**config.mk**
```make
export PLATFORM = ihp-sg13g2
export DESIGN_NAME = dll_rx_tlp_demux
export DESIGN_NICKNAME = d
export VERILOG_FILES = /design/src/rtl/dll_rx_tlp_demux_pkg.sv /design/src/rtl/dll_rx_tlp_demux.sv
export SDC_FILE = /design/constraint.sdc
export NUM_CORES = 1
export LEC_CHECK = 0
export BUFFER_PORTS_ARGS = -buffer_cell sg13g2_buf_2
export CORE_ASPECT_RATIO = 0.5
export CORE_MARGIN = 25
export CORE_UTILIZATION = 46
export CTS_BUF_LIST = sg13g2_buf_4 sg13g2_buf_8
export DETAILED_ROUTE_END_ITERATION = 10
export HOLD_SLACK_MARGIN = 0.15
export PLACE_DENSITY = 0.8
export SLEW_MARGIN = 20
export SYNTH_ARGS = -nofsm -noshare
export SYNTH_HDL_FRONTEND = slang
export SYNTH_SLANG_ARGS = --single-unit
```
**constraint.sdc**
```tcl
create_clock -name clk -period 1.1 [get_ports clk]
set_input_delay 0.165 -clock clk [delete_from_list [all_inputs] [get_ports clk]]
set_output_delay 0.165 -clock clk [all_outputs]
set_load 0.05 [all_outputs]
```
**src/rtl/dll_rx_tlp_demux_pkg.sv**
```systemverilog
// Shared types and error codes for the receive-side DLL deframer.
package dll_rx_pkg;

  typedef enum logic [1:0] {
    IDLE = 2'd0,
    DATA = 2'd1,
    LCRC = 2'd2
  } state_e;

  localparam logic [1:0] ERR_END_EARLY = 2'b01;
  localparam logic [1:0] ERR_LEN_ZERO  = 2'b10;
  localparam logic [1:0] ERR_NO_END    = 2'b11;

endpackage

```
**src/rtl/dll_rx_tlp_demux.sv**
```systemverilog
// Receive-side DLL deframer: splits {SEQ, data beats, LCRC+end} frames,
// forwards data beats, holds seq/len/LCRC, flags malformed frames.
module dll_rx_tlp_demux
  import dll_rx_pkg::*;
#(
  parameter int unsigned DATA_W = 128,
  parameter int unsigned SEQ_W  = 12,
  parameter int unsigned LEN_W  = 6,
  parameter int unsigned CRC_W  = 32,
  parameter int unsigned CNT_W  = 16
) (
  input  logic              clk,
  input  logic              rst,
  input  logic [DATA_W-1:0] rx_data,
  input  logic              rx_valid,
  input  logic              rx_end,
  input  logic [LEN_W-1:0]  rx_len,
  output logic [DATA_W-1:0] tlp_out,
  output logic              tlp_out_valid,
  output logic              tlp_out_first,
  output logic              tlp_out_last,
  output logic [SEQ_W-1:0]  seq_num_out,
  output logic [LEN_W-1:0]  tlp_len_out,
  output logic [CRC_W-1:0]  lcrc_out,
  output logic              frame_done,
  output logic              frame_err,
  output logic [1:0]        frame_err_code,
  output logic [CNT_W-1:0]  pkt_count
);

  state_e             state;
  state_e             state_d;
  logic [LEN_W-1:0]   beat_cnt;
  logic [LEN_W-1:0]   beat_cnt_d;
  logic               is_last_c;

  logic [DATA_W-1:0]  tlp_out_d;
  logic               tlp_out_valid_d;
  logic               tlp_out_first_d;
  logic               tlp_out_last_d;
  logic [SEQ_W-1:0]   seq_num_d;
  logic [LEN_W-1:0]   tlp_len_d;
  logic [CRC_W-1:0]   lcrc_d;
  logic               frame_done_d;
  logic               frame_err_d;
  logic [1:0]         frame_err_code_d;
  logic [CNT_W-1:0]   pkt_count_d;

  // Current data beat is the final one of the frame.
  assign is_last_c = (beat_cnt == tlp_len_out - LEN_W'(1));

  // State, beat counter and all registered outputs.
  always_ff @(posedge clk or negedge rst) begin
    if (!rst) begin
      state          <= IDLE;
      beat_cnt       <= '0;
      tlp_out        <= '0;
      tlp_out_valid  <= 1'b0;
      tlp_out_first  <= 1'b0;
      tlp_out_last   <= 1'b0;
      seq_num_out    <= '0;
      tlp_len_out    <= '0;
      lcrc_out       <= '0;
      frame_done     <= 1'b0;
      frame_err      <= 1'b0;
      frame_err_code <= '0;
      pkt_count      <= '0;
    end else begin
      state          <= state_d;
      beat_cnt       <= beat_cnt_d;
      tlp_out        <= tlp_out_d;
      tlp_out_valid  <= tlp_out_valid_d;
      tlp_out_first  <= tlp_out_first_d;
      tlp_out_last   <= tlp_out_last_d;
      seq_num_out    <= seq_num_d;
      tlp_len_out    <= tlp_len_d;
      lcrc_out       <= lcrc_d;
      frame_done     <= frame_done_d;
      frame_err      <= frame_err_d;
      frame_err_code <= frame_err_code_d;
      pkt_count      <= pkt_count_d;
    end
  end

  // Frame-position transitions; idle cycles never move the FSM.
  always_comb begin
    state_d = state;
    if (rx_valid) begin
      case (state)
        IDLE: if (!rx_end && (rx_len != '0)) state_d = DATA;
        DATA: begin
          if (rx_end)         state_d = IDLE;
          else if (is_last_c) state_d = LCRC;
        end
        LCRC:    state_d = IDLE;
        default: state_d = IDLE;
      endcase
    end
  end

  // Next values of outputs and beat counter; pulses default low, the rest hold.
  always_comb begin
    beat_cnt_d       = beat_cnt;
    tlp_out_d        = tlp_out;
    tlp_out_valid_d  = 1'b0;
    tlp_out_first_d  = 1'b0;
    tlp_out_last_d   = 1'b0;
    seq_num_d        = seq_num_out;
    tlp_len_d        = tlp_len_out;
    lcrc_d           = lcrc_out;
    frame_done_d     = 1'b0;
    frame_err_d      = 1'b0;
    frame_err_code_d = frame_err_code;
    pkt_count_d      = pkt_count;
    if (rx_valid) begin
      case (state)
        IDLE: begin
          if (rx_end) begin
            frame_err_d      = 1'b1;
            frame_err_code_d = ERR_END_EARLY;
          end else if (rx_len == '0) begin
            frame_err_d      = 1'b1;
            frame_err_code_d = ERR_LEN_ZERO;
          end else begin
            seq_num_d  = rx_data[SEQ_W-1:0];
            tlp_len_d  = rx_len;
            beat_cnt_d = '0;
          end
        end
        DATA: begin
          if (rx_end) begin
            frame_err_d      = 1'b1;
            frame_err_code_d = ERR_END_EARLY;
          end else begin
            tlp_out_d       = rx_data;
            tlp_out_valid_d = 1'b1;
            tlp_out_first_d = (beat_cnt == '0);
            tlp_out_last_d  = is_last_c;
            beat_cnt_d      = beat_cnt + LEN_W'(1);
          end
        end
        LCRC: begin
          if (rx_end) begin
            lcrc_d       = rx_data[CRC_W-1:0];
            frame_done_d = 1'b1;
            pkt_count_d  = pkt_count + CNT_W'(1);
          end else begin
            frame_err_d      = 1'b1;
            frame_err_code_d = ERR_NO_END;
          end
        end
        default: ;
      endcase
    end
  end

endmodule
```
==> qor.yml, run 1 <==
drt:
  ant_nets: 0
  drt_wl_total_mm: 42.0
  drc: 0
  dr.first_iter.drc_count: 536
  wl_metal3_mm: 12.3
  vias: 6708
  wl_per_cell_um: 37.3
  dr.pass1.iters: 5
  wl_metal4_mm: 1.60
  metal2_length_mm: 28.1
  viasPerCell: 5.97
global_route:
  grt_pass1_vias: 6833
  grt_max_degree: 9
  grt-ovfl-total: 0
  grt_antenna_before_repair: 0
  grt_pass1_wl_mm: 58.8
  grt_use_total_pct: 9.53
pwr:
  switching_power_mw: 10.2
  swShare_pct: 33.2
  share_seq_of_total_power_pct: 50.7
  pwr-share-comb_pct: 35.9
  p_leak_nw: 847
  powerDensity_nw_per_um2: 1370
  p_clk_share_pct: 13.4
  ir_worst_vdd_mv: 16.8
  internal-power_mw: 20.4
sta:
  period_needed_ps: 1110
  setup_viol: 1
  final.setup.worst_slack_ps: -5.68
  drv_fanout: 0
  rsz0062_at_grt: "true"
  maxSlewViolCount: 0
  tightest_slew_ps: 290
  fmax_mhz: 904
  finalHoldViolations: 0
  finalCritPeriodShare_pct: 101
  clock_skew_ps: 9.21
  slew_headroom_pct: 88.4
synthesis:
  yosysWarnings: 1
  synthFlopType: "dfrbpq_1"
  syn-mean-instance-area_sq_um: 28.2
  synth_area_leaders: "dfrbpq_1 67%, mux2_1 21%, buf_8 1.9%"
  synth_area_sq_um: 15200
  synth_area_leader_cell: "dfrbpq_1"
  synthCells: 538
  synth-seq-area-share_pct: 67.5
  synth_nets: 676
  synthDominantCellAreaShare_pct: 67.5
  ys_ff_latch: 209
  netlist-cell-type-count: 33
clock_tree:
  numClockSinks: 209
  cts_tree: "built"
  clkLatencyLatePin_ps: 260
  clk_pin_slew_worst_paths_ps: 30
  cts_buffers: 32
  clockRootBuffer: "buf_8"
  ctsLongestPathBuffers: 3
  cts_htree_levels: 2
setup_path:
  cp_top_family: "simple AND/OR/NAND/NOR gates"
  setup.worst_path.start_class: "flip-flop"
  slowest_stage: "and4_2"
  critPathMaxFanout: 7
  path_buf_inv: 1
  required_ps: 1230
  cp_data_arrival_time_ps: 1240
  worstSetupPathType: "flip-flop to flip-flop"
  end_kind: "flip-flop"
  max_stage_delay_ps: 250
  path_cells: "nand2b_2 -> nor4_2 -> and4_2 -> buf_2 -> nand3_1 -> xnor2_1"
finish:
  final_cell_mix: "364 x buf_2, 198 x dfrbpq_1, 179 x mux2_1, 134 x dlygate4sd3_1, 62 x buf_8"
  syn_to_final_growth_pct: 46.7
  seqCellArea_sq_um: 10300
  design_area_sq_um: 22300
  multi_input_area_sq_um: 4480
  utilization_pct: 69.6
  nNetsFinal: 1261
  final_common_cell: "buf_2"
  fillers: 1252
  final_layout_size_suffix_gt1_share_pct: 41.2
  antennaDiodeCount: 0
floorplan:
  die_area_sq_um: 54800
  core_sq_um: 32000
  num_io_pins: 339
  initial_core_util_pct: 47.5
  nWellTaps: 0
  die_y_um: 178
  num_rows: 33
  die_x_um: 307
placement:
  placed_cell_area_sq_um: 19100
  place_hpwl_mm: 31.4
  gp_congestion: 0.509
  io_buffer_count: 338
  post-place-ws_ps: -50.8
job:
  drv_cap: 0
hold_path:
  hold_class: "input port to flip-flop"
status:
  violations: "negative setup slack"
  outcome: "finished with violations"
==> synth_stat cells, types with 2 or more instances <==
cell,instances
a21o_1,2
a21oi_1,5
a221oi_1,2
and2_1,5
and3_1,2
and4_1,2
buf_1,6
buf_2,9
buf_4,4
buf_8,12
dfrbpq_1,209
inv_1,4
inv_2,2
mux2_1,179
nand2_1,16
nand2b_1,3
nand3_1,7
nand4_1,2
nor2_1,9
nor2b_1,3
nor3_1,5
nor4_1,4
o21ai_1,17
xnor2_1,17
xor2_1,4
==> flip-flops by register name, summed over array words and instances, names as in the netlist <==
signal          cells
frame_err_code      2
tlp_out           128
state               2
pkt_count          16
seq_num_out        12
tlp_out_first       1
tlp_out_valid       1
tlp_len_out         6
lcrc_out           32
beat_cnt            6
frame_done          1
tlp_out_last        1
frame_err           1
==> final timing paths <==
path	endpoint	slack [ps]	start	cells after the start
max reg2reg	pkt_count[7]	-6	state[0]	6
min in group asynchronous	seq_num_out[4]	510	rst	2
min	tlp_len_out[4]	170	rx_len[4]	3
max	pkt_count[7]	-6	state[0]	6
min reg2reg	pkt_count[15]	290	pkt_count[15]	1
max in group asynchronous	tlp_out[24]	160	rst	5
==> power by group through the flow <==
stage / logic, mW / registers, mW / clock network, mW
4_1_cts: 10.8 / 15.5 / 4.12
3_3_place_gp: 10.4 / 15.4 / 0
5_1_grt: 11.4 / 15.7 / 4.42
2_1_floorplan: 2.27 / 20.0 / 0
6_report: 11.0 / 15.5 / 4.08
3_5_place_dp: 10.5 / 15.5 / 0
==> tightest hold or removal path, cell delays in order <==
cell    delay [ps]
buf_2           60
buf_1           60
mux2_1         110
==> logic make-up (layout without fill, tap and decap cells) <==
| group | after synthesis | count (layout) | synth area share [%] |
|---|---|---|---|
| AOI/OAI and AO/OA | 27 | 27 | 1.77 |
| and+or+nand+nor | 64 | 64 | 3.97 |
| muxes | 179 | 179 | 21.4 |
| xor gates and xnor gates | 21 | 21 | 2.01 |
| buffers and inverters | 38 | 624 | 3.38 |
| DFF | 209 | 209 | 67.5 |
==> metrics by stage <==
step                power (mW)  TNS, ps  hold slack [ps]  instances
floorplan                 22.3     -158              261        538
CTS                       30.4    -61.6              167       1119
finish                    30.6    -5.68              171       1124
global placement          25.8     -113              273        950
global route              31.5     -773              156       1124
detailed placement        26.0     -555              276        950
==> repair_timing <==
action | CTS | global route
hold endpoints to repair | 178 | 0
endpoints found under the setup margin | 38 | 128
gates resized for setup | 4 | 19
setup buffers | 0 | 5
pin swaps | 2 | 13
hold buffers | 134 | 0
==> metal layers <==
layer	global-route usage [%]	vias to the layer above	share of wire, %
Metal2	30.3	3282	67
Metal3	10.2	190	29
Metal5	0	-	0
Metal1	-	3236	-
Metal4	0.0960	0	3.8
==> area by class of cell <==
type,instances,share of cell area [%]
clock inverter,2,0.106
sequential,209,46.1
clock buffer,33,3.50
timing repair buffer,582,29.9
inverter,7,0.245
multi-input combinational,291,20.1
Note: power is estimated with default switching activity, not from simulation.
==> run 2, diff against run 1 <==
Settings changed: CORE_ASPECT_RATIO 0.5 to default, PLACE_DENSITY 0.8 to 0.79.
==> qor.yml, run 2 (synthesis results as in run 1) <==
drt:
  drt_wl_total_mm: 41.1
  wl_per_cell_um: 36.4
  wl_metal4_um: 361
  drc: 0
  vias: 6380
  ant_nets: 0
  dr.pass1.iters: 4
  viasPerCell: 5.65
  metal2_length_mm: 21.8
  wl_metal3_mm: 19.0
  dr.first_iter.drc_count: 305
sta:
  rsz0062_at_grt: "true"
  tightest_slew_ps: 226
  fmax_mhz: 902
  slew_headroom_pct: 91.0
  finalCritPeriodShare_pct: 101
  whs_ps: 171
  final.setup.worst_slack_ps: -8.39
  drv_fanout: 0
  clock_skew_ps: 5.88
  period_needed_ps: 1110
  finalHoldViolations: 0
  setup_viol: 3
  maxSlewViolCount: 0
pwr:
  p_leak_nw: 853
  ir_worst_vdd_mv: 21.4
  finalPower_mw: 30.7
  powerDensity_nw_per_um2: 1350
hold_path:
  min_delay_worst_endpoint: "tlp_len_out[5]"
  min_from: "rx_len[5]"
  hold_class: "input port to flip-flop"
  hold_path_depth: 3
status:
  outcome: "finished with violations"
  violations: "negative setup slack"
clock_tree:
  ctsLongestPathBuffers: 3
  cts_tree: "built"
  cts_buffers: 32
  cts_htree_levels: 2
  clkLatencyLatePin_ps: 260
  numClockSinks: 209
  clk_pin_slew_worst_paths_ps: 30
  clockRootBuffer: "buf_8"
floorplan:
  core_sq_um: 32100
  nWellTaps: 0
  die_x_um: 232
  die_y_um: 232
  num_io_pins: 339
  die_area_sq_um: 53700
  num_rows: 47
  initial_core_util_pct: 47.2
finish:
  final_common_cell: "buf_2"
  syn_to_final_growth_pct: 49.2
  antennaDiodeCount: 0
  final_cell_mix: "358 x buf_2, 197 x dfrbpq_1, 179 x mux2_1, 133 x dlygate4sd3_1, 61 x buf_8"
  regMostFlops: "tlp_out"
  largest_reg_flops: 128
  final_layout_size_suffix_gt1_share_pct: 41.3
  nNetsFinal: 1266
  top_regs: "tlp_out x128, lcrc_out x32, pkt_count x16"
global_route:
  grt_antenna_before_repair: 0
  grt-ovfl-total: 0
  grt_max_degree: 9
  grt_pass1_wl_mm: 58.5
  grt_use_total_pct: 9.71
  grt_pass1_vias: 7035
job:
  drv_cap: 0
placement:
  gp_congestion: 0.597
  place_hpwl_mm: 29.1
  io_buffer_count: 338
setup_path:
  cp_data_arrival_time_ps: 1250
  rr_worst_depth: 6
  setup.worst_path.start_class: "flip-flop"
  end_kind: "flip-flop"
  critPathMaxFanout: 6
  worstSetupPathType: "flip-flop to flip-flop"
  required_ps: 1240
  rrSetupSlack_ps: -8
  r2r-start: "state[0]"
  r2r_end: "pkt_count[13]"
-- run 2: cell type report --
cell class              instances  area [sq um]
repair buffers                587          7060
fillers                      1220          9500
multi-input cells             291          4480
inverters                       7          47.2
clock buffers                  33           778
clock inverters                 2          18.1
flip-flops and latches        209         10300
-- run 2: worst max-delay path by stage --
stage	from	endpoint	slack, ps	cells after the start
after floorplan	pkt_count[1]	pkt_count[15]	-60	6
after global placement	rx_valid	pkt_count[7]	-70	7
after detailed placement	rx_end	tlp_out[122]	-240	9
after CTS	state[0]	pkt_count[13]	-50	6
after global routing	state[0]	pkt_count[13]	-100	6
final	state[0]	pkt_count[13]	-8	6
-- run 2: layer usage --
metal,part of all wire (%),global-route usage (%),up-vias
Metal5,0,0,-
Metal4,0.88,0,0
Metal3,46,16.1,85
Metal2,53,23.5,3039
Metal1,-,-,3256
-- run 2: where the power goes --
group          internal, mW  switching [mW]  total [mW]
Sequential             14.3            1.15        15.5
Clock                  2.22            1.81        4.04
Combinational          4.00            7.17        11.2
Total                  20.5            10.1        30.7
-- run 2: worst max-delay path, cell delays in order (launching register included) --
cell and delay (ps):
dfrbpq_2 180, nand2b_2 110, nor4_2 120, and4_2 260, buf_2 110, nand3_1 100
xnor2_1 110
-- run 2: timing repair --
action | in CTS | in global routing
endpoints found under the hold margin | 176 | 1
gates resized for setup | 22 | 20
setup buffers | 6 | 6
hold buffers | 132 | 1
pin swaps | 5 | 10
setup endpoints to repair | 104 | 132
-- run 2: stage by stage --
stage               setup TNS [ps]  cells  util [%]  cell area, sq um  setup WS (ps)
floorplan                     -158    538         -             15200          -62.1
global placement             -1420    949      59.6             19200          -67.3
detailed placement           -4310    950      59.6             19200           -239
CTS                           -113   1123      69.7             22400          -46.4
global route                 -4590   1129      70.4             22600           -105
finish                       -13.8   1129      70.4             22600          -8.39
==> run 3, diff against run 2 <==
Settings changed: ABC_AREA from default to 1, BUFFER_PORTS_ARGS -buffer_cell sg13g2_buf_2 to -buffer_cell sg13g2_buf_4, PLACE_DENSITY 0.79 to 0.8.
==> qor.yml, run 3 <==
sta:
  tightest_slew_ps: 256
  whs_ps: 235
  final.setup.worst_slack_ps: -140
  slew_headroom_pct: 89.8
  drv_fanout: 0
  finalHoldViolations: 0
  fmax_mhz: 807
  period_needed_ps: 1240
  clock_skew_ps: 7.87
  rsz0062_at_grt: "true"
  maxSlewViolCount: 0
  setup_viol: 151
  finalCritPeriodShare_pct: 113
finish:
  final_cells: 1247
  top_regs: "tlp_out x128, lcrc_out x32, pkt_count x16"
  largest_reg_flops: 128
  syn_to_final_growth_pct: 74.6
  antennaDiodeCount: 0
  nNetsFinal: 1384
  final_common_cell: "buf_4"
  regMostFlops: "tlp_out"
  final_cell_mix: "339 x buf_4, 200 x dfrbpq_1, 135 x mux2_1, 135 x dlygate4sd3_1, 72 x buf_1"
  final_layout_size_suffix_gt1_share_pct: 41.2
  fillers: 889
placement:
  dp_cells: 1045
  io_buffer_count: 338
  gp_congestion: 0.592
  place_hpwl_mm: 31.9
setup_path:
  setup.worst_path.start_class: "flip-flop"
  critPathMaxFanout: 3
  worstSetupPathType: "flip-flop to flip-flop"
  cp_data_arrival_time_ps: 1380
  rr_worst_depth: 9
  required_ps: 1240
  rrSetupSlack_ps: -140
  r2r_end: "pkt_count[15]"
  end_kind: "flip-flop"
  r2r-start: "pkt_count[2]"
drt:
  dr.first_iter.drc_count: 482
  viasPerCell: 5.75
  vias: 7174
  ant_nets: 0
  wl_per_cell_um: 38.3
  dr.pass1.iters: 4
  drc: 0
  drt_wl_total_mm: 47.8
synthesis:
  synth_area_leaders: "dfrbpq_1 69%, mux2_1 16%, nand2_1 2.5%"
  synth_area_sq_um: 14900
  ys_ff_latch: 209
  synthDominantCellAreaShare_pct: 68.7
  synth_common_cells: "209 x dfrbpq_1, 135 x mux2_1, 51 x nand2_1"
  yosysMostFrequentCell: "dfrbpq_1"
  syn-mean-instance-area_sq_um: 24.6
  synthCells: 605
  netlist-cell-type-count: 23
  synth-seq-area-share_pct: 68.7
  synthFlopType: "dfrbpq_1"
  yosysWarnings: 1
  synth_nets: 743
  synth_area_leader_cell: "dfrbpq_1"
global_route:
  grt_antenna_before_repair: 0
  grt_pass1_vias: 7420
  grt_pass1_wl_mm: 66.0
  grt_max_degree: 9
  grt-ovfl-total: 0
  grt_use_total_pct: 11.4
pwr:
  p_clk_share_pct: 14.2
  pwr-share-comb_pct: 36.0
  share_seq_of_total_power_pct: 49.8
  ir_worst_vdd_mv: 11.0
  internal-power_mw: 20.2
  p_leak_nw: 725
  swShare_pct: 31.4
  powerDensity_nw_per_um2: 1130
  switching_power_mw: 9.27
clock_tree:
  ctsLongestPathBuffers: 3
  clk_pin_slew_worst_paths_ps: 30
  clkLatencyLatePin_ps: 270
  clockRootBuffer: "buf_8"
  cts_buffers: 32
  cts_tree: "built"
  numClockSinks: 209
  cts_htree_levels: 2
floorplan:
  initial_core_util_pct: 46.7
  die_y_um: 230
  nWellTaps: 0
  die_area_sq_um: 52900
  num_rows: 47
  num_io_pins: 339
  die_x_um: 230
  core_sq_um: 31900
status:
  outcome: "finished with violations"
  violations: "negative setup slack"
hold_path:
  hold_class: "input port to flip-flop"
  hold_path_depth: 5
  min_from: "rx_valid"
  min_delay_worst_endpoint: "state[0]"
job:
  drv_cap: 0
==> run 3: cell count changes in the layout (fill, tap and decap cells not counted), sizes merged, moves of 3 or more <==
cell   delta
and2      -4
and4      -3
a21oi    +14
nand2    +35
nor4      -3
buf      +45
nand3     +4
o21ai    +17
nor2     +18
mux2     -44
inv      +35
==> run 3: layout make-up <==
type	count	area, sq um	share of cell area, %
clock buffer	33	778	2.99
sequential	209	10300	39.4
clock inverter	2	23.6	0.0907
timing repair buffer	634	10300	39.8
multi-input combinational	327	4370	16.8
inverter	42	241	0.928
==> run 3: worst max path at each step <==
stage,start,to,slack (ps)
after floorplan,pkt_count[0],pkt_count[15],-120
after global placement,rx_end,pkt_count[8],-170
after detailed placement,rx_end,pkt_count[8],-170
after CTS,pkt_count[2],pkt_count[15],-130
after global routing,pkt_count[2],pkt_count[12],-230
final,pkt_count[2],pkt_count[15],-140
==> run 3: power by group through the flow <==
| stage | Sequential (mW) | Combinational [mW] | Clock (mW) |
|---|---|---|---|
| 2_1_floorplan | 18.3 | 1.53 | 0 |
| 3_3_place_gp | 14.5 | 9.55 | 0 |
| 3_5_place_dp | 14.6 | 9.66 | 0 |
| 4_1_cts | 14.5 | 10.2 | 4.13 |
| 5_1_grt | 14.8 | 11.0 | 4.49 |
| 6_report | 14.7 | 10.6 | 4.18 |
==> run 3: per-layer routing <==
metal | track usage [%] | vias up | wire length, um
Metal5 | 0.0598 | - | 73
Metal4 | 0.561 | 2 | 1550
Metal3 | 15.2 | 155 | 18200
Metal2 | 31.7 | 3497 | 28000
Metal1 | - | 3520 | -
==> run 3: cells by family (layout without fill, tap and decap cells) <==
group                     Yosys count  after routing  synth area share, %
AOI/OAI and AO/OA                  59             59                 3.69
muxes                             135            135                 16.4
and+or+nand+nor                   111            111                 6.02
buffers and inverters              69            711                 3.00
DFF                               209            209                 68.7
xor gates and xnor gates           22             22                 2.14
==> run 3: per-stage QoR <==
stage / util (%) / worst slack [ps] / total power, mW / area [sq um] / TNS, ps
floorplan: - / -123 / 19.8 / 15000 / -565
global placement: 66.0 / -174 / 24.1 / 21000 / -9480
detailed placement: 66.0 / -166 / 24.3 / 21000 / -15490
CTS: 78.2 / -128 / 28.9 / 24900 / -4010
global route: 81.6 / -231 / 30.3 / 26000 / -23810
finish: 81.6 / -140 / 29.5 / 26000 / -11440
==> run 3: what timing repair did <==
action	in CTS	in global routing
setup endpoints to repair	163	209
resized for setup	73	100
setup buffers	16	26
pin swaps	13	27
hold buffers	135	0
endpoints found under the hold margin	179	0
==> run 3: critical path, stage by stage (launching register included) <==
cell	delay [ps]
dfrbpq_2	190
inv_2	30
nor3_2	110
nand4_1	140
nor3_2	110
nand3_1	90
buf_4	100
nor3_2	90
nand3_1	120
xnor2_1	120
